--- src/rtl/bp_update_sched_pkg.sv ---
// Package bp_defs: shared definitions for the branch-predictor update scheduler.
//   - bp_st_e      : scheduler FSM state encoding (INIT / RUN / DRAIN)
//   - BP_UPD_W     : width of one packed update record (67 bits)
//   - bp_upd_t     : packed update record {addr, target, jumpinst, jump, predfail}
//   - BP_PHT_INIT  : value the predictor writes into a PHT entry while init_we=1
package bp_defs;

  typedef enum logic [1:0] {
    BP_ST_INIT  = 2'd0,
    BP_ST_RUN   = 2'd1,
    BP_ST_DRAIN = 2'd2
  } bp_st_e;

  localparam int BP_UPD_W = 67;

  localparam logic [1:0] BP_PHT_INIT = 2'b11;

  // predfail sits in bit 0 so the packed record reads {addr, target, jumpinst, jump, predfail}
  typedef struct packed {
    logic [31:0] addr;
    logic [31:0] target;
    logic        jumpinst;
    logic        jump;
    logic        predfail;
  } bp_upd_t;

endpackage

--- src/rtl/bp_update_sched_fifo.sv ---
// bp_upd_fifo: DEPTH x W synchronous FIFO holding resolved-branch updates.
// Ports:
//   clk, reset        clock, asynchronous active-high reset (pointers only)
//   push_i, din_i     write din_i when push_i=1 (caller guarantees !full_o)
//   pop_i, dout_o     dout_o shows the head; pop_i=1 advances it (caller guarantees !empty_o)
//   full_o, empty_o   occupancy flags
// Pointers carry one extra wrap bit: equal pointers mean empty, pointers that
// differ only in the wrap bit mean full.
module bp_upd_fifo
  import bp_defs::*;
#(
  parameter int DEPTH = 4,
  parameter int W     = BP_UPD_W
) (
  input  logic         clk,
  input  logic         reset,
  input  logic         push_i,
  input  logic [W-1:0] din_i,
  input  logic         pop_i,
  output logic [W-1:0] dout_o,
  output logic         full_o,
  output logic         empty_o
);

  localparam int AW = $clog2(DEPTH);
  localparam logic [AW:0] PTR_ONE = {{AW{1'b0}}, 1'b1};

  logic [AW:0]  wr_q, rd_q;
  logic [W-1:0] mem_q [DEPTH];

  assign empty_o = (wr_q == rd_q);
  assign full_o  = (wr_q[AW] != rd_q[AW]) && (wr_q[AW-1:0] == rd_q[AW-1:0]);
  assign dout_o  = mem_q[rd_q[AW-1:0]];

  // Storage needs no reset: a slot is never read before it has been written.
  always_ff @(posedge clk) begin
    if (push_i) mem_q[wr_q[AW-1:0]] <= din_i;
  end

  always_ff @(posedge clk or posedge reset) begin
    if (reset) begin
      wr_q <= '0;
      rd_q <= '0;
    end else begin
      if (push_i) wr_q <= wr_q + PTR_ONE;
      if (pop_i)  rd_q <= rd_q + PTR_ONE;
    end
  end

endmodule

--- src/rtl/bp_update_sched.sv ---
// bp_update_sched: sequences the branch predictor's single update port and
// its table initialisation walk.
//   - Commit-stage updates (in_*) are queued in a small FIFO and issued one per
//     cycle as a registered strobe plus payload on bp_upd_*.
//   - After reset, or on init_req, every table index is walked (init_we/init_idx).
//   - predict_allow gates prediction until the tables are valid.
// Handshake: an update transfers on a rising edge where in_valid && in_ready;
// in_* are only sampled then, and the producer holds in_valid until accepted.
// Ports: clk, reset (async, active high); in_valid/in_ready/in_addr/in_jumpinst/
// in_jump/in_predfail/in_target; init_req; bp_upd_en + payload; init_we/init_idx;
// predict_allow; busy; state_dbg (current FSM state, bp_st_e encoding).
// Option: define BP_UPD_STATS_EN to add saturating counters stat_upd/stat_mispred.
module bp_update_sched
  import bp_defs::*;
#(
  parameter int DEPTH     = 4,
  parameter int TBL_IDX_W = 12
) (
  input  logic                 clk,
  input  logic                 reset,
  input  logic                 in_valid,
  output logic                 in_ready,
  input  logic [31:0]          in_addr,
  input  logic                 in_jumpinst,
  input  logic                 in_jump,
  input  logic                 in_predfail,
  input  logic [31:0]          in_target,
  input  logic                 init_req,
  output logic                 bp_upd_en,
  output logic [31:0]          bp_upd_addr,
  output logic                 bp_upd_jumpinst,
  output logic                 bp_upd_jump,
  output logic                 bp_upd_predfail,
  output logic [31:0]          bp_upd_target,
  output logic                 init_we,
  output logic [TBL_IDX_W-1:0] init_idx,
  output logic                 predict_allow,
  output logic                 busy,
`ifdef BP_UPD_STATS_EN
  output logic [31:0]          stat_upd,
  output logic [31:0]          stat_mispred,
`endif
  output logic [1:0]           state_dbg
);

  localparam logic [TBL_IDX_W-1:0] IDX_ONE = {{(TBL_IDX_W-1){1'b0}}, 1'b1};

  bp_st_e               state_q, state_d;
  logic [TBL_IDX_W-1:0] init_idx_q;
  logic                 upd_en_q;
  bp_upd_t              upd_q;
  logic                 predict_allow_q;

  logic                 fifo_full, fifo_empty;
  logic                 push, pop;
  bp_upd_t              in_upd, head_upd;
  logic [BP_UPD_W-1:0]  fifo_dout;

  assign in_upd = '{addr: in_addr, target: in_target, jumpinst: in_jumpinst,
                    jump: in_jump, predfail: in_predfail};
  assign head_upd = bp_upd_t'(fifo_dout);

  bp_upd_fifo #(.DEPTH(DEPTH), .W(BP_UPD_W)) u_fifo (
    .clk     (clk),
    .reset   (reset),
    .push_i  (push),
    .din_i   (in_upd),
    .pop_i   (pop),
    .dout_o  (fifo_dout),
    .full_o  (fifo_full),
    .empty_o (fifo_empty)
  );

  always_comb begin
    state_d  = state_q;
    in_ready = 1'b0;
    init_we  = 1'b0;
    case (state_q)
      BP_ST_INIT: begin
        init_we = 1'b1;
        if (init_idx_q == '1) state_d = BP_ST_RUN;
      end
      BP_ST_RUN: begin
        // Full blocks acceptance even if a pop happens this cycle.
        in_ready = !fifo_full;
        if (init_req) state_d = BP_ST_DRAIN;
      end
      BP_ST_DRAIN: begin
        // An empty FIFO cannot issue, so this is the first idle drain cycle.
        if (fifo_empty) state_d = BP_ST_INIT;
      end
      default: state_d = BP_ST_INIT;
    endcase
  end

  assign push = in_valid && in_ready;
  assign pop  = (state_q != BP_ST_INIT) && !fifo_empty;

  always_ff @(posedge clk or posedge reset) begin
    if (reset) begin
      state_q         <= BP_ST_INIT;
      init_idx_q      <= '0;
      upd_en_q        <= 1'b0;
      upd_q           <= '0;
      predict_allow_q <= 1'b0;
    end else begin
      state_q         <= state_d;
      // Index advances only while walking; wraps to 0 as RUN is entered and
      // is held at 0 outside INIT so a new walk always starts at entry 0.
      init_idx_q      <= (state_q == BP_ST_INIT) ? init_idx_q + IDX_ONE : '0;
      upd_en_q        <= pop;
      upd_q           <= pop ? head_upd : '0;
      predict_allow_q <= (state_d != BP_ST_INIT);
    end
  end

`ifdef BP_UPD_STATS_EN
  logic [31:0] stat_upd_q, stat_mispred_q;

  always_ff @(posedge clk or posedge reset) begin
    if (reset) begin
      stat_upd_q     <= '0;
      stat_mispred_q <= '0;
    end else begin
      if (upd_en_q && (stat_upd_q != '1)) stat_upd_q <= stat_upd_q + 32'd1;
      if (upd_en_q && upd_q.predfail && (stat_mispred_q != '1))
        stat_mispred_q <= stat_mispred_q + 32'd1;
    end
  end

  assign stat_upd     = stat_upd_q;
  assign stat_mispred = stat_mispred_q;
`endif

  assign bp_upd_en       = upd_en_q;
  assign bp_upd_addr     = upd_q.addr;
  assign bp_upd_target   = upd_q.target;
  assign bp_upd_jumpinst = upd_q.jumpinst;
  assign bp_upd_jump     = upd_q.jump;
  assign bp_upd_predfail = upd_q.predfail;
  assign init_idx        = init_idx_q;
  assign predict_allow   = predict_allow_q;
  assign busy            = (state_q != BP_ST_RUN) || !fifo_empty;
  assign state_dbg       = state_q;

endmodule

--- config.mk ---
export PLATFORM = ihp-sg13g2
export DESIGN_NAME = bp_update_sched
export DESIGN_NICKNAME = d
export VERILOG_FILES = /design/src/rtl/bp_update_sched_pkg.sv /design/src/rtl/bp_update_sched_fifo.sv /design/src/rtl/bp_update_sched.sv
export SDC_FILE = /design/constraint.sdc
export NUM_CORES = 1
export LEC_CHECK = 0
export ABC_CLOCK_PERIOD_IN_PS = 2950
export BUFFER_PORTS_ARGS = -buffer_cell sg13g2_buf_4
export CORE_MARGIN = 25
export CORE_UTILIZATION = 30
export CTS_CLUSTER_DIAMETER = 50
export CTS_CLUSTER_SIZE = 8
export DETAILED_ROUTE_END_ITERATION = 8
export GPL_TIMING_DRIVEN = 0
export PLACE_DENSITY = 0.47
export RECOVER_POWER = 50
export SLEW_MARGIN = 20
export SYNTH_ARGS = -nofsm -noshare
export SYNTH_HDL_FRONTEND = slang
export SYNTH_SLANG_ARGS = --single-unit
--- constraint.sdc ---
create_clock -name clk -period 2.95 [get_ports clk]
set_input_delay 0.59 -clock clk [delete_from_list [all_inputs] [get_ports clk]]
set_output_delay 0.59 -clock clk [all_outputs]
set_load 0.005 [all_outputs]
# [Word-level counts from Yosys, hierarchy flattened]
# Memory sizes are Yosys's and may differ from the RTL's.
# Cells that the tools add are included.
[word_totals] ram_bits=268 out_inout_bits=86 reg_bits=89 elab_cells=41 n_memories=1
[op_classes] eq_ne=7 n_reduce_logical=9 n_mux=10 n_addsub=3
[memory_table] name="u_fifo.mem_q" words=4 word_bits=67 read_ports=1 rd_clocked_by_memory_dff=0 write_ports=1 line_no="bp_update_sched_fifo.sv:29" source="logic [W-1:0] mem_q [DEPTH];"
[ops] cell="67-bit two-way mux" n=1
[ops] cell="12-bit by 1-bit adder with 12-bit output (second input constant)" n=1
[ops] cell="12-bit == test (second input constant)" n=1
[ops] cell="12-bit two-way mux" n=1
[ops] cell="3-bit by 1-bit adder with 3-bit output (second input constant)" n=2
[ops] cell="2-bit two-way mux" n=3
[ops] cell="2-bit one-hot mux with 3 select lines" n=1
[ops] cell="1-bit two-way mux" n=4
[ops] cell="2-bit nonzero test" n=2
[ops] cell="3-bit == test" n=1
[ops] cell="1-bit logical AND" n=3
[ops] cell="2-bit by 1-bit == test with 1-bit output (second input constant)" n=1
[ops] cell="2-bit == test" n=1
[ops] cell="2-bit == test (second input constant)" n=1
[ops] cell="1-bit zero test" n=2
[ops] cell="2-bit zero test" n=1
[ops] cell="2-bit by 1-bit inequality test with 1-bit output (second input constant)" n=1
[ops] cell="1-bit logical OR" n=1
[ops] cell="1-bit inequality test" n=1

# [Logic depth before layout (Yosys ltp)]
# Gate-level depths: netlist of the first run.
[logic_depth] ltp_word=7 mapped_depth=9 depth_no_buf=4

# [By module]
# A second synthesis of the first run with hierarchy kept.
[unflattened] cells_unflattened=903 hier_area_um2=27464.6
[modules_own_cells] module="bp_upd_fifo" seq_area_each_um2=13422.9 n_inst=1 area_each_um2=22057.7 cells_per_inst=681
[modules_own_cells] module="bp_update_sched" seq_area_each_um2=4066.1 n_inst=1 area_each_um2=5406.9 cells_per_inst=222

# [Least setup slack after synthesis of the first run]
# OpenSTA, ideal clock, no wires.
[synth_timing] path_type="input to register" start="input in_valid" end="memory u_fifo.mem_q[1][50] (netlist bit)" path_stages=6 arrival_ns=1.242 setup_ns=0.122 setup_slack_ns=1.586 t_required_ns=2.828 path_buffers=3 cell_sequence="nand3_1 > nor3_1 > buf_4 > buf_16 > buf_8 > mux2_1"
[synth_between] elab_chain_cells=3
[synth_lines] element="start: declaration" line_no="bp_update_sched.sv:21" source="input logic in_valid,"
[synth_lines] element="1-bit logical AND" line_no="bp_update_sched.sv:96" source="assign push = in_valid && in_ready;"
[synth_lines] element="1-bit two-way mux" line_no="bp_update_sched_fifo.sv:37" source="if (push_i) mem_q[wr_q[AW-1:0]] <= din_i;"
[synth_lines] element="1-bit two-way mux (not written as such)" line_no="bp_update_sched_fifo.sv:37"
[synth_lines] element="end: declaration" line_no="bp_update_sched_fifo.sv:29"
# No other way between the ends.

# [Worst setup path after layout of the first run]
[layout_timing] start="register u_fifo.rd_q[0]" end="memory u_fifo.mem_q[0][44] (netlist bit)"
[layout_between] elab_chain_cells=7
[layout_lines] element="start: declaration" line_no="bp_update_sched_fifo.sv:28" source="logic [AW:0] wr_q, rd_q;"
[layout_lines] element="start signal: assignment" line_no="bp_update_sched_fifo.sv:46" source="if (pop_i) rd_q <= rd_q + PTR_ONE;"
[layout_lines] element="2-bit == test" line_no="bp_update_sched_fifo.sv:32" source="assign full_o = (wr_q[AW] != rd_q[AW]) && (wr_q[AW-1:0] == rd_q[AW-1:0]);"
[layout_lines] element="1-bit logical AND" line_no="bp_update_sched_fifo.sv:32"
[layout_lines] element="1-bit zero test" line_no="bp_update_sched.sv:85" source="in_ready = !fifo_full;"
[layout_lines] element="1-bit two-way mux" line_no="bp_update_sched.sv:78" source="case (state_q)"
[layout_lines] element="1-bit logical AND" line_no="bp_update_sched.sv:96"
[layout_lines] element="1-bit two-way mux" line_no="bp_update_sched_fifo.sv:37"
[layout_lines] element="1-bit two-way mux (not written as such)" line_no="bp_update_sched_fifo.sv:37"
# No other way between the ends.

==> metrics.md, run 1 <==
| Metric | Value |
|---|---|
| CP Launch Type | `register` |
| Yosys warning count | `1` |
| Total leakage power | `approximately 3600 nW` |
| Filler cells | `roughly 5200` |
| Distinct cells, synth | `29` |
| Routed via count | `8810` |
| Pre-Repair DR Iteration Count | `4` |
| Most numerous cell in the Yosys netlist | `dfrbpq_1` |
| Final Max Slew Viols | `0` |
| Placer Congestion | `between 0.5 and 0.6` |
| Top_reg_cell synth | `dfrbpq_1` |
| Area grow syn2layout | `35.78%` |
| Vias in the first global route | `10082` |
| Clock Path Buffers | `3` |
| Minimum clock period | `~2300 ps` |
| Power per cell area | `385.5 mW/mm^2` |
| Reg clk slew, reported paths | `~20 ps` |
| CTS Root Cell | `buf_16` |
| Part of the power in registers | `45.9%` |
| R2R setup slack | `between 600 and 700 ps` |
| Clock Sinks | `around 360` |
| Core Area | `around 0.09 sq mm` |
| Synthesized cell area | `0.02731 sq mm` |
| WS Path Type | `register to register` |
| Cts repair resizes | `0` |
| Metal3 WL | `about 30000 microns` |
| Cell mode on critical path | `buf_1` |
| CTS tree | `done` |
| Reg2reg start | `u_fifo.rd_q[0]$_DFFE_PP0P_` |
| Tightest Pin Transition | `around 490 ps` |
| Internal power | `12.11 mW` |
| Post-DR vias/cell | `5.465` |
| Final Instance Area | `~0.037 sq mm` |
| Endpoint of the worst hold path | `u_fifo.wr_q[2]$_DFFE_PP0P_` |
| Slowest-stage cell, CP | `buf_1` |
| Sequential area share after synthesis | `between 60 and 70%` |
| Fmax | `roughly 430 MHz` |
| Nets | `1626` |
| Hold_buf cts | `0` |
| Critical Path Max Stage Delay | `about 370 ps` |
| Clock share of power | `between 50% and 60%` |
| Critical Path AT | `between 2000 and 3000 ps` |
| Wire length per cell | `approximately 36 microns` |
| Final hold violation count | `0` |
| Setup violations, final | `0` |
| Run status | `finished, violations left` |
| CP Depth | `11` |
| Commonest cells in the netlist | `dfrbpq_1, mux2_1, and2_1` |
| Hold Crit Class | `register to register` |
| DRC viols | `0` |
| CTS buffer count | `94` |
| Final Skew | `about 11 ps` |
| R2R cell count | `11` |
| Die area | `0.1237 sq mm` |
| Gate power share | `approximately 1%` |
| CP delay by family, top | `buffers and inverters` |
| WL final | `just under 60000 microns` |
| Synth Area per Inst | `approximately 28 sq um` |
| Mapped Cells | `965` |
| Initial core utilization | `30.39%` |
| First-pass GRT wire length | `roughly 83000 microns` |
| Pre-CTS setup slack | `655.6 ps` |
| I/O pin count | `157` |
| PortBufs | `around 160` |
| H-tree Lvls | `4` |
| Largest net degree at the start of global routing | `17` |
| Max-fanout violation count | `1` |
| Max Cap Viol | `0` |
| Critical path buffer and inverter count | `7` |
| Max rail drop VDD | `0.004303 V` |
| Initial DRC count | `~250` |
| Antenna cells | `0` |
| Tap Cells | `0` |
| Area share of the leading cell type in the synthesized netlist | `~64%` |
| Post-CTS Setup Bufs | `0` |
| Grt ovf | `0` |
| Total Routing Usage GR | `between 6 and 7%` |
| Hold Path Stages | `1` |
| Die Wd | `about 350 microns` |
| Final setup TNS | `0 ps` |
| Metal4 WL | `around 210 microns` |
| Later-pin clock latency in the skew report | `roughly 330 ps` |
| Leading area contributor after synthesis | `dfrbpq_1` |
| Final Cycle Share | `between 70% and 80%` |
| Slew headroom | `between 80% and 90%` |
| Reg2reg end | `u_fifo.mem_q[0][44]$_DFFE_PP_` |
| Chip Height | `~350 microns` |
| Area after DPL | `approximately 0.032 sq mm` |
| WL Metal2 | `about 28000 microns` |
| Hold Startpoint | `u_fifo.wr_q[2]$_DFFE_PP0P_` |
| Initial antenna violation count | `0` |
| RSZ-0062 raised after global routing | `no` |
| Failing checks | `max-fanout violations` |
| Post-DP HPWL | `around 42000 microns` |
| Sw power | `about 2.2 mW` |
| Cell row count | `79` |
| Worst Setup End Kind | `register` |
| Worst path cell trace | `buf_1, xnor2_1, and3_1, buf_1, or4_1, buf_1, buf_16, buf_1, buf_16, buf_1, mux2_1` |
| Final ANT Viol Nets | `0` |
| Switch share | `15.27%` |
| Worst EP required | `roughly 3200 ps` |
| Number of synthesized register bits | `357` |
| Synth top area cells | `dfrbpq_1, mux2_1, mux4_1` |
| Final WS setup | `632.9 ps` |
| Layout cell share with drive strength beyond 1 | `14.83%` |
| Critical path peak fanout | `8` |
==> stage by stage <==
| step | cells | util (%) | hold WS, ps | total power, mW |
|---|---|---|---|---|
| after detailed placement | 1459 | 35.64 | 304.1 | 6.745 |
| after global placement | 1388 | 35.06 | 300.3 | 6.747 |
| after floorplan | 1232 | - | 281.6 | 6.656 |
| after global routing | 1612 | 41.26 | 319.9 | 14.62 |
| final | 1612 | 41.26 | 306.9 | 14.29 |
| after CTS | 1612 | 41.56 | 310.3 | 14.39 |
==> worst reg2reg max path, stage delays in order, from the launching register on <==
cell      delay (ps)
dfrbpq_1         160
buf_1            140
xnor2_1          140
and3_1           140
buf_1            140
or4_1            120
buf_1            170
buf_16           130
buf_1            370
buf_16           180
buf_1            270
mux2_1           240
==> cell families (layout without fill, tap and decap cells) <==
group	after synthesis	count (layout)	share of synthesized area (%)
flops	357	357	64.04
mux	312	312	23.94
simple gates	123	123	4.020
buf+inv	77	457	4.219
compound gates	75	75	2.687
xor+xnor	20	20	1.063
other cells	1	268	0.02658
==> metal layers <==
| layer | global-route usage (%) | share of wire, % | vias to the layer above |
|---|---|---|---|
| Metal1 | - | - | 4805 |
| Metal2 | 13.51 | 48 | 3979 |
| Metal3 | 11.58 | 51 | 26 |
| Metal4 | 0 | 0.36 | 0 |
| Metal5 | 0 | 0 | - |
==> power groups by stage <==
stage / clock network [mW] / logic, mW / registers, mW
after floorplan: 0 / 0.0448 / 6.61
after global placement: 0 / 0.130 / 6.62
after detailed placement: 0 / 0.138 / 6.61
after CTS: 7.69 / 0.139 / 6.56
after global routing: 7.91 / 0.160 / 6.55
final: 7.60 / 0.140 / 6.56
==> final cells by class <==
class	instances	area [sq um]	share of cell area [%]
multi-input cells	530	8662	23.36
inverters	6	32.66	0.08808
clock inverters	35	301.2	0.8123
plain buffers	71	867.3	2.339
tie cells	268	1945	5.245
repair buffers	227	2758	7.437
clock buffers	118	5026	13.55
flip-flops and latches	357	17490	47.16
==> state kept, by name, summed over array words and instances (netlist names) <==
signal	count
u_fifo.mem_q	268
bp_upd_addr	32
bp_upd_target	32
init_idx	12
u_fifo.rd_q	3
u_fifo.wr_q	3
state_dbg	2
bp_upd_en	1
bp_upd_jump	1
bp_upd_jumpinst	1
bp_upd_predfail	1
predict_allow	1
==> worst max path at each step <==
stage / endpoint / slack (ps) / from
2_1_floorplan: bp_upd_addr[0]$_DFF_PP0_ / 610 / reset
6_report: u_fifo.mem_q[0][44]$_DFFE_PP_ / 630 / u_fifo.rd_q[0]$_DFFE_PP0P_
4_1_cts: u_fifo.mem_q[0][45]$_DFFE_PP_ / 790 / u_fifo.rd_q[0]$_DFFE_PP0P_
5_1_grt: u_fifo.mem_q[0][47]$_DFFE_PP_ / 410 / u_fifo.rd_q[0]$_DFFE_PP0P_
3_5_place_dp: u_fifo.mem_q[1][48]$_DFFE_PP_ / 660 / in_valid
3_3_place_gp: bp_upd_addr[13]$_DFF_PP0_ / -660 / reset
==> cells in the final DEF, fill, tap and decap left out, types with 25 or more instances in the layout <==
cell	synthesis	layout
mux2_1	268	268
dfrbpq_1	357	357
dlygate4sd2_1	0	81
buf_1	19	123
buf_16	5	108
nor2b_1	26	26
o21ai_1	25	25
and2_1	46	46
buf_4	7	72
mux4_1	44	44
tiehi	1	268
No activity file was read; power rests on OpenSTA's default activity.
==> run 2: changes to the inputs <==
--- a/config.mk
+++ b/config.mk
@@ -5,7 +5,7 @@
 export SDC_FILE = /design/constraint.sdc
 export NUM_CORES = 1
 export LEC_CHECK = 0
-export ABC_CLOCK_PERIOD_IN_PS = 2950
+export ABC_CLOCK_PERIOD_IN_PS = 2150
 export BUFFER_PORTS_ARGS = -buffer_cell sg13g2_buf_4
 export CORE_MARGIN = 25
 export CORE_UTILIZATION = 30
==> constraint.sdc (replaced) <==
create_clock -name clk -period 2.15 [get_ports clk]
set_input_delay 0.43 -clock clk [delete_from_list [all_inputs] [get_ports clk]]
set_output_delay 0.43 -clock clk [all_outputs]
set_load 0.005 [all_outputs]
==> run 2 against run 1 <==
  * First-iteration DRC count up 6.4%
  * Non-clock buffer count down 1
  * Critical path depth down 2
  * Sequential share of layout area down 0.087 points
  * Clock skew down 3.7 ps
  * Global-route usage about the same
  * Via count up 0.25%
  * Count of clock-buffer cells in the layout up 2
  * Power up 37%
  * Die area unchanged
  * The flow still finishes with violations (max-fanout violations)
  * Clock power up 38%
  * Critical path type unchanged
  * Worst hold slack worse by 19 ps
==> metrics.md, run 2 (synthesis results as in run 1) <==
| Metric | Value |
|---|---|
| Hold Startpoint | `init_req` |
| Placer Congestion | `0.5249` |
| Cts repair resizes | `2` |
| Run status | `finished, violations left` |
| Die Wd | `351.7 microns` |
| CTS buffer count | `90` |
| Later-pin clock latency in the skew report | `320 ps` |
| Antenna cells | `0` |
| Final Max Slew Viols | `0` |
| Total leakage power | `~3600 nW` |
| Total Routing Usage GR | `just over 6%` |
| Layout cell share with drive strength beyond 1 | `15.04%` |
| Failing checks | `max-fanout violations` |
| Vias in the first global route | `10222` |
| WL final | `just under 60000 microns` |
| Max Cap Viol | `0` |
| Final Instance Area | `around 0.037 sq mm` |
| Setup violations, final | `0` |
| Core Area | `0.08987 sq mm` |
| Most frequent cells in the layout | `dfrbpq_1, mux2_1, tiehi, buf_1, buf_16` |
| Pre-Repair DR Iteration Count | `4` |
| Clock Path Buffers | `3` |
| Minimum clock period | `around 2000 ps` |
| Max rail drop VDD | `approximately 0.007 V` |
| Final ANT Viol Nets | `0` |
| Final hold violation count | `0` |
| Worst Setup End Kind | `register` |
| CTS Root Cell | `buf_16` |
| Post-DR vias/cell | `5.489` |
| R2R setup slack | `190 ps` |
| Slowest-stage cell, CP | `buf_1` |
| Initial antenna violation count | `0` |
| Clock Sinks | `about 360` |
| Max FFs per register | `268` |
| Max-fanout violation count | `1` |
| Largest net degree at the start of global routing | `17` |
| DRC viols | `0` |
| Area grow syn2layout | `36.03%` |
| Metal3 WL | `approximately 31000 microns` |
| Fmax | `~510 MHz` |
| Cell row count | `approximately 80` |
| Final setup TNS | `0 ps` |
| Worst EP required | `approximately 2300 ps` |
| Routed via count | `approximately 8800` |
| CTS tree | `done` |
| Critical path peak fanout | `8` |
| Tap Cells | `0` |
| First-pass GRT wire length | `84050 microns` |
| Area after DPL | `0.03202 sq mm` |
| Post-DP HPWL | `~43000 microns` |
| Hold_buf cts | `0` |
| PortBufs | `approximately 160` |
| Grt ovf | `0` |
| WL Metal2 | `approximately 27000 microns` |
| Hold Crit Class | `input port to register` |
| Chip Height | `about 350 microns` |
| Power per cell area | `approximately 530 mW/mm^2` |
| Most common cell after layout, fill and taps aside | `dfrbpq_1` |
| RSZ-0062 raised after global routing | `no` |
| WS Path Type | `register to register` |
| CP delay by family, top | `buffers and inverters` |
| Reg clk slew, reported paths | `~20 ps` |
| Final Cycle Share | `91.03%` |
| Slew headroom | `between 70% and 80%` |
| Worst path cell trace | `buf_8, buf_1, buf_1, buf_1, buf_1, buf_1, buf_1, a21oi_1, o21ai_1` |
| Tightest Pin Transition | `slightly above 500 ps` |
| Critical path buffer and inverter count | `7` |
| Wire length per cell | `between 30 and 40 microns` |
| Reg2reg start | `u_fifo.rd_q[0]$_DFFE_PP0P_` |
| H-tree Lvls | `4` |
| Critical Path AT | `~2100 ps` |
| Nets | `approximately 1600` |
| CP Launch Type | `register` |
| Metal4 WL | `around 260 microns` |
| Die area | `0.1237 sq mm` |
| Post-CTS Setup Bufs | `0` |
| Critical Path Max Stage Delay | `between 200 and 300 ps` |
| Cell mode on critical path | `buf_1` |
| Initial DRC count | `265` |
| Final Skew | `around 7.8 ps` |
| Critical path startpoint | `u_fifo.rd_q[0]$_DFFE_PP0P_` |
| Initial core utilization | `30.39%` |
| I/O pin count | `roughly 160` |
==> run 2: cell types whose count changed in the layout (fill, tap and decap cells not counted), sizes merged <==
cell	before	now
dlygate4sd2	81	80
buf	335	337
inv	41	37
==> run 2: worst register-to-register path, stage delays in order (launching register included) <==
cell,delay [ps]
dfrbpq_1,180
buf_8,80
buf_1,130
buf_1,280
buf_1,180
buf_1,230
buf_1,160
buf_1,260
a21oi_1,150
o21ai_1,140
==> run 2: through the flow <==
stage / utilization (%) / hold slack [ps] / setup slack [ps] / instances / power (mW)
after detailed placement: 35.63 / 305.3 / -16.96 / 1458 / 9.257
after global placement: 35.07 / 300.2 / -44.97 / 1388 / 9.250
after CTS: 41.56 / 236.3 / 100.9 / 1609 / 19.75
after floorplan: - / 281.6 / 735.7 / 1232 / 9.128
after global routing: 41.34 / 226.5 / 13.50 / 1609 / 20.10
final: 41.34 / 287.5 / 192.9 / 1609 / 19.65
==> run 2: power by group <==
| group | switching (mW) | internal [mW] |
|---|---|---|
| clock | 2.82 | 7.64 |
| sequential | 0 | 9.00 |
| combinational | 0.130 | 0.0643 |
| total | 2.95 | 16.7 |
==> run 2: area by class of cell <==
type,count,area [sq um]
Tie cell,268,1945
Inverter,6,32.66
Fill cell,5235,52720
Clock inverter,31,212.3
Timing Repair Buffer,226,2754
Buffer,71,938.0
Clock buffer,120,5117
Sequential cell,357,17490
Multi-Input combinational cell,530,8662
==> run 2: worst paths after layout <==
kind | endpoint | cells after the start
worst max register to register | bp_upd_target[19]$_DFF_PP0_ | 9
min in group asynchronous | init_idx[3]$_DFF_PP0_ | 3
worst min-delay path | state_dbg[1]$_DFF_PP0_ | 3
worst min register to register | u_fifo.wr_q[2]$_DFFE_PP0P_ | 1
max in group asynchronous | init_idx[6]$_DFF_PP0_ | 6
worst max-delay path | bp_upd_target[19]$_DFF_PP0_ | 9
==> run 2: routing by layer <==
| layer | share of wire [%] | GRT usage [%] |
|---|---|---|
| Metal3 | 53 | 12.14 |
| Metal2 | 46 | 12.76 |
| Metal5 | 0 | 0 |
| Metal4 | 0.44 | 0.01031 |
==> run 3: changes to the inputs <==
--- a/config.mk
+++ b/config.mk
@@ -5,7 +5,8 @@
 export SDC_FILE = /design/constraint.sdc
 export NUM_CORES = 1
 export LEC_CHECK = 0
-export ABC_CLOCK_PERIOD_IN_PS = 2150
+export ABC_AREA = 1
+export ABC_CLOCK_PERIOD_IN_PS = 1700
 export BUFFER_PORTS_ARGS = -buffer_cell sg13g2_buf_4
 export CORE_MARGIN = 25
 export CORE_UTILIZATION = 30
@@ -13,7 +14,7 @@
 export CTS_CLUSTER_SIZE = 8
 export DETAILED_ROUTE_END_ITERATION = 8
 export GPL_TIMING_DRIVEN = 0
-export PLACE_DENSITY = 0.47
+export PLACE_DENSITY = 0.49
 export RECOVER_POWER = 50
 export SLEW_MARGIN = 20
 export SYNTH_ARGS = -nofsm -noshare
==> constraint.sdc (replaced) <==
create_clock -name clk -period 1.7 [get_ports clk]
set_input_delay 0.34 -clock clk [delete_from_list [all_inputs] [get_ports clk]]
set_output_delay 0.34 -clock clk [all_outputs]
set_load 0.005 [all_outputs]
==> run 3 against run 2 <==
  * The flow still finishes with violations (max-fanout violations)
  * Non-clock buffer count rose by 134
  * Wire length rose by 43%
  * Highest routed layer is now Metal5
  * Critical endpoint is now u_fifo.mem_q[0][55]$_DFFE_PP_
  * Worst setup slack got worse by 150 ps
  * Critical path type unchanged
==> metrics.md, run 3 <==
| Metric | Value |
|---|---|
| H-tree Lvls | `4` |
| Minimum clock period | `roughly 1700 ps` |
| Max FFs per register | `roughly 270` |
| Die area | `~0.13 sq mm` |
| Multi-input gate area | `around 0.0094 sq mm` |
| Setup violations, final | `0` |
| Placer Congestion | `about 0.53` |
| Final Max Slew Viols | `0` |
| Synthesized cell area | `about 0.028 sq mm` |
| Final ANT Viol Nets | `0` |
| Final setup TNS | `0 ps` |
| Max Cap Viol | `0` |
| Layer with the highest usage | `Metal2` |
| Post-DP HPWL | `about 63000 microns` |
| WL final | `about 83000 microns` |
| Antenna cells | `0` |
| Reg clk slew, reported paths | `20 ps` |
| GR Util Metal3 | `15.37%` |
| Nets | `between 2000 and 2500` |
| Clock Sinks | `357` |
| CTS Root Cell | `buf_16` |
| Post-DR vias/cell | `5.595` |
| Dpl cells | `roughly 2200` |
| Reg2reg end | `u_fifo.mem_q[0][55]$_DFFE_PP_` |
| Top_reg_cell synth | `dfrbpq_1` |
| Initial core utilization | `a little under a third` |
| Initial antenna violation count | `0` |
| Later-pin clock latency in the skew report | `roughly 330 ps` |
| Hold Path Stages | `3` |
| Cell row count | `80` |
| Most common cell after layout, fill and taps aside | `dfrbpq_1` |
| Synth top area cells | `dfrbpq_1, nand2_1, o21ai_1` |
| Pre-Repair DR Iteration Count | `5` |
| Metal4 Use GR | `less than 1%` |
| Critical path peak fanout | `8` |
| Initial DRC count | `586` |
| R2R setup slack | `around 43 ps` |
| Mapped Cells | `between 1500 and 2000` |
| Chip Height | `between 300 and 400 microns` |
| Tap Cells | `0` |
| Final total power | `~28 mW` |
| Hold Crit Class | `input port to register` |
| Most frequent cells in the layout | `dfrbpq_1, nand2_1, tiehi, o21ai_1, nand3_1` |
| Final Cycle Share | `between 90% and 100%` |
| Tightest Pin Transition | `448.4 ps` |
| Area share of the leading cell type in the synthesized netlist | `about three fifths` |
| Largest net degree at the start of global routing | `17` |
| Clock Path Buffers | `3` |
| CP Launch Type | `register` |
| Final core utilization | `a little over two fifths` |
| Grt ovf | `0` |
| Worst Setup End Kind | `register` |
| DRC viols | `0` |
| Total Routing Usage GR | `8.447%` |
| Hold Startpoint | `in_target[26]` |
| Register area | `between 0.015 and 0.02 sq mm` |
| Hold_buf cts | `0` |
| Max rail drop VDD | `just under 0.009 V` |
| I/O pin count | `~160` |
| Reg2reg start | `u_fifo.wr_q[2]$_DFFE_PP0P_` |
| Leading area contributor after synthesis | `dfrbpq_1` |
| Slew headroom | `slightly above 80%` |
| Final hold violation count | `0` |
| Core Area | `0.09275 sq mm` |
| Run status | `finished, violations left` |
| Failing checks | `max-fanout violations` |
| Worst EP required | `~1900 ps` |
| Yosys warning count | `1` |
| WS Path Type | `register to register` |
| Wire length per cell | `about 36 microns` |
| Fmax | `~600 MHz` |
| RSZ-0062 raised after global routing | `yes` |
| Final Skew | `11.05 ps` |
| CTS tree | `done` |
| Number of synthesized register bits | `about 360` |
| Vias in the first global route | `approximately 14000` |
| Die Wd | `roughly 360 microns` |
| Sequential area share after synthesis | `around three fifths` |
| Synth Area per Inst | `~18 sq um` |
| Most numerous cell in the Yosys netlist | `nand2_1` |
| Endpoint of the worst hold path | `u_fifo.mem_q[0][29]$_DFFE_PP_` |
| Area grow syn2layout | `43.65%` |
| Layout cell share with drive strength beyond 1 | `between 20% and 30%` |
| Routed via count | `around 13000` |
| Metal2 Track Usage GR | `about a fifth` |
| PortBufs | `156` |
| CTS buffer count | `just under 90` |
| Total leakage power | `3558 nW` |
| Non-Filler Instances | `~2300` |
| R2R cell count | `13` |
| Final WS setup | `around 43 ps` |
| Pre-CTS setup slack | `-1008 ps` |
| Critical Path AT | `around 1900 ps` |
| Max-fanout violation count | `1` |
| Power per cell area | `between 600 and 700 mW/mm^2` |
| Distinct cells, synth | `26` |
| Filler cells | `roughly 5500` |
| Commonest cells in the netlist | `nand2_1, dfrbpq_1, o21ai_1` |
| First-pass GRT wire length | `roughly 120000 microns` |
| Critical path startpoint | `u_fifo.wr_q[2]$_DFFE_PP0P_` |
run 3: what timing repair did:
action	CTS	global route
setup buffers	29	20
endpoints found under the setup margin	349	321
pin swaps	12	16
gates resized for setup	281	64
hold endpoints to repair	0	0
run 3: cell families (layout without fill, tap and decap cells):
logic type | Yosys count | after routing | synth area share [%]
simple gates | 731 | 731 | 20.82
flops | 357 | 357 | 61.75
compound gates | 294 | 294 | 9.948
buf+inv | 202 | 662 | 6.202
mux | 14 | 14 | 0.8969
xor+xnor | 7 | 7 | 0.3588
other cells | 1 | 268 | 0.02563
run 3: critical path, cell delays in order, from the launching register on:
cell,delay (ps)
dfrbpq_2,190
xnor2_1,120
nand3b_1,140
and2_1,120
and2_2,170
and2_2,160
buf_16,90
nand2_2,110
buf_8,130
buf_16,80
buf_16,80
buf_16,80
nand2_2,30
nand2_2,40
run 3: final cells by class:
cell class	instances	area share (%)
clock buffer	109	11.62
clock inverter	34	0.6377
multi-input combinational	1046	23.08
inverter	88	1.195
sequential	357	43.01
timing repair buffer	326	12.04
tie	268	4.781
buffer	105	3.644
run 3: through the flow:
| stage | area, sq um | hold slack, ps |
|---|---|---|
| 2_1_floorplan | 30260 | 262.5 |
| 3_3_place_gp | 32530 | 272.8 |
| 3_5_place_dp | 33450 | 276.8 |
| 4_1_cts | 40380 | 144.5 |
| 5_1_grt | 40680 | 128.1 |
| 6_report | 40680 | 191.9 |
run 3: layer usage:
metal / routed length (microns) / up-vias
Metal1: - / 6772
Metal2: 40040 / 6041
Metal3: 41350 / 236
Metal4: 1623 / 4
Metal5: 27 / -
run 3: worst max path at each step:
| stage | endpoint | depth (start not counted) |
|---|---|---|
| final | u_fifo.mem_q[0][55]$_DFFE_PP_ | 13 |
| after global routing | u_fifo.mem_q[0][55]$_DFFE_PP_ | 13 |
| after CTS | u_fifo.mem_q[0][43]$_DFFE_PP_ | 15 |
| after detailed placement | u_fifo.mem_q[0][61]$_DFFE_PP_ | 16 |
| after global placement | bp_upd_target[1]$_DFF_PP0_ | 2 |
| after floorplan | bp_upd_addr[0]$_DFF_PP0_ | 1 |
run 3: power by group:
group	internal (mW)	total [mW]	switching, mW
registers	11.8	11.9	0.128
logic	1.03	3.16	2.13
clock network	8.97	12.5	3.53
total	21.8	27.6	5.79
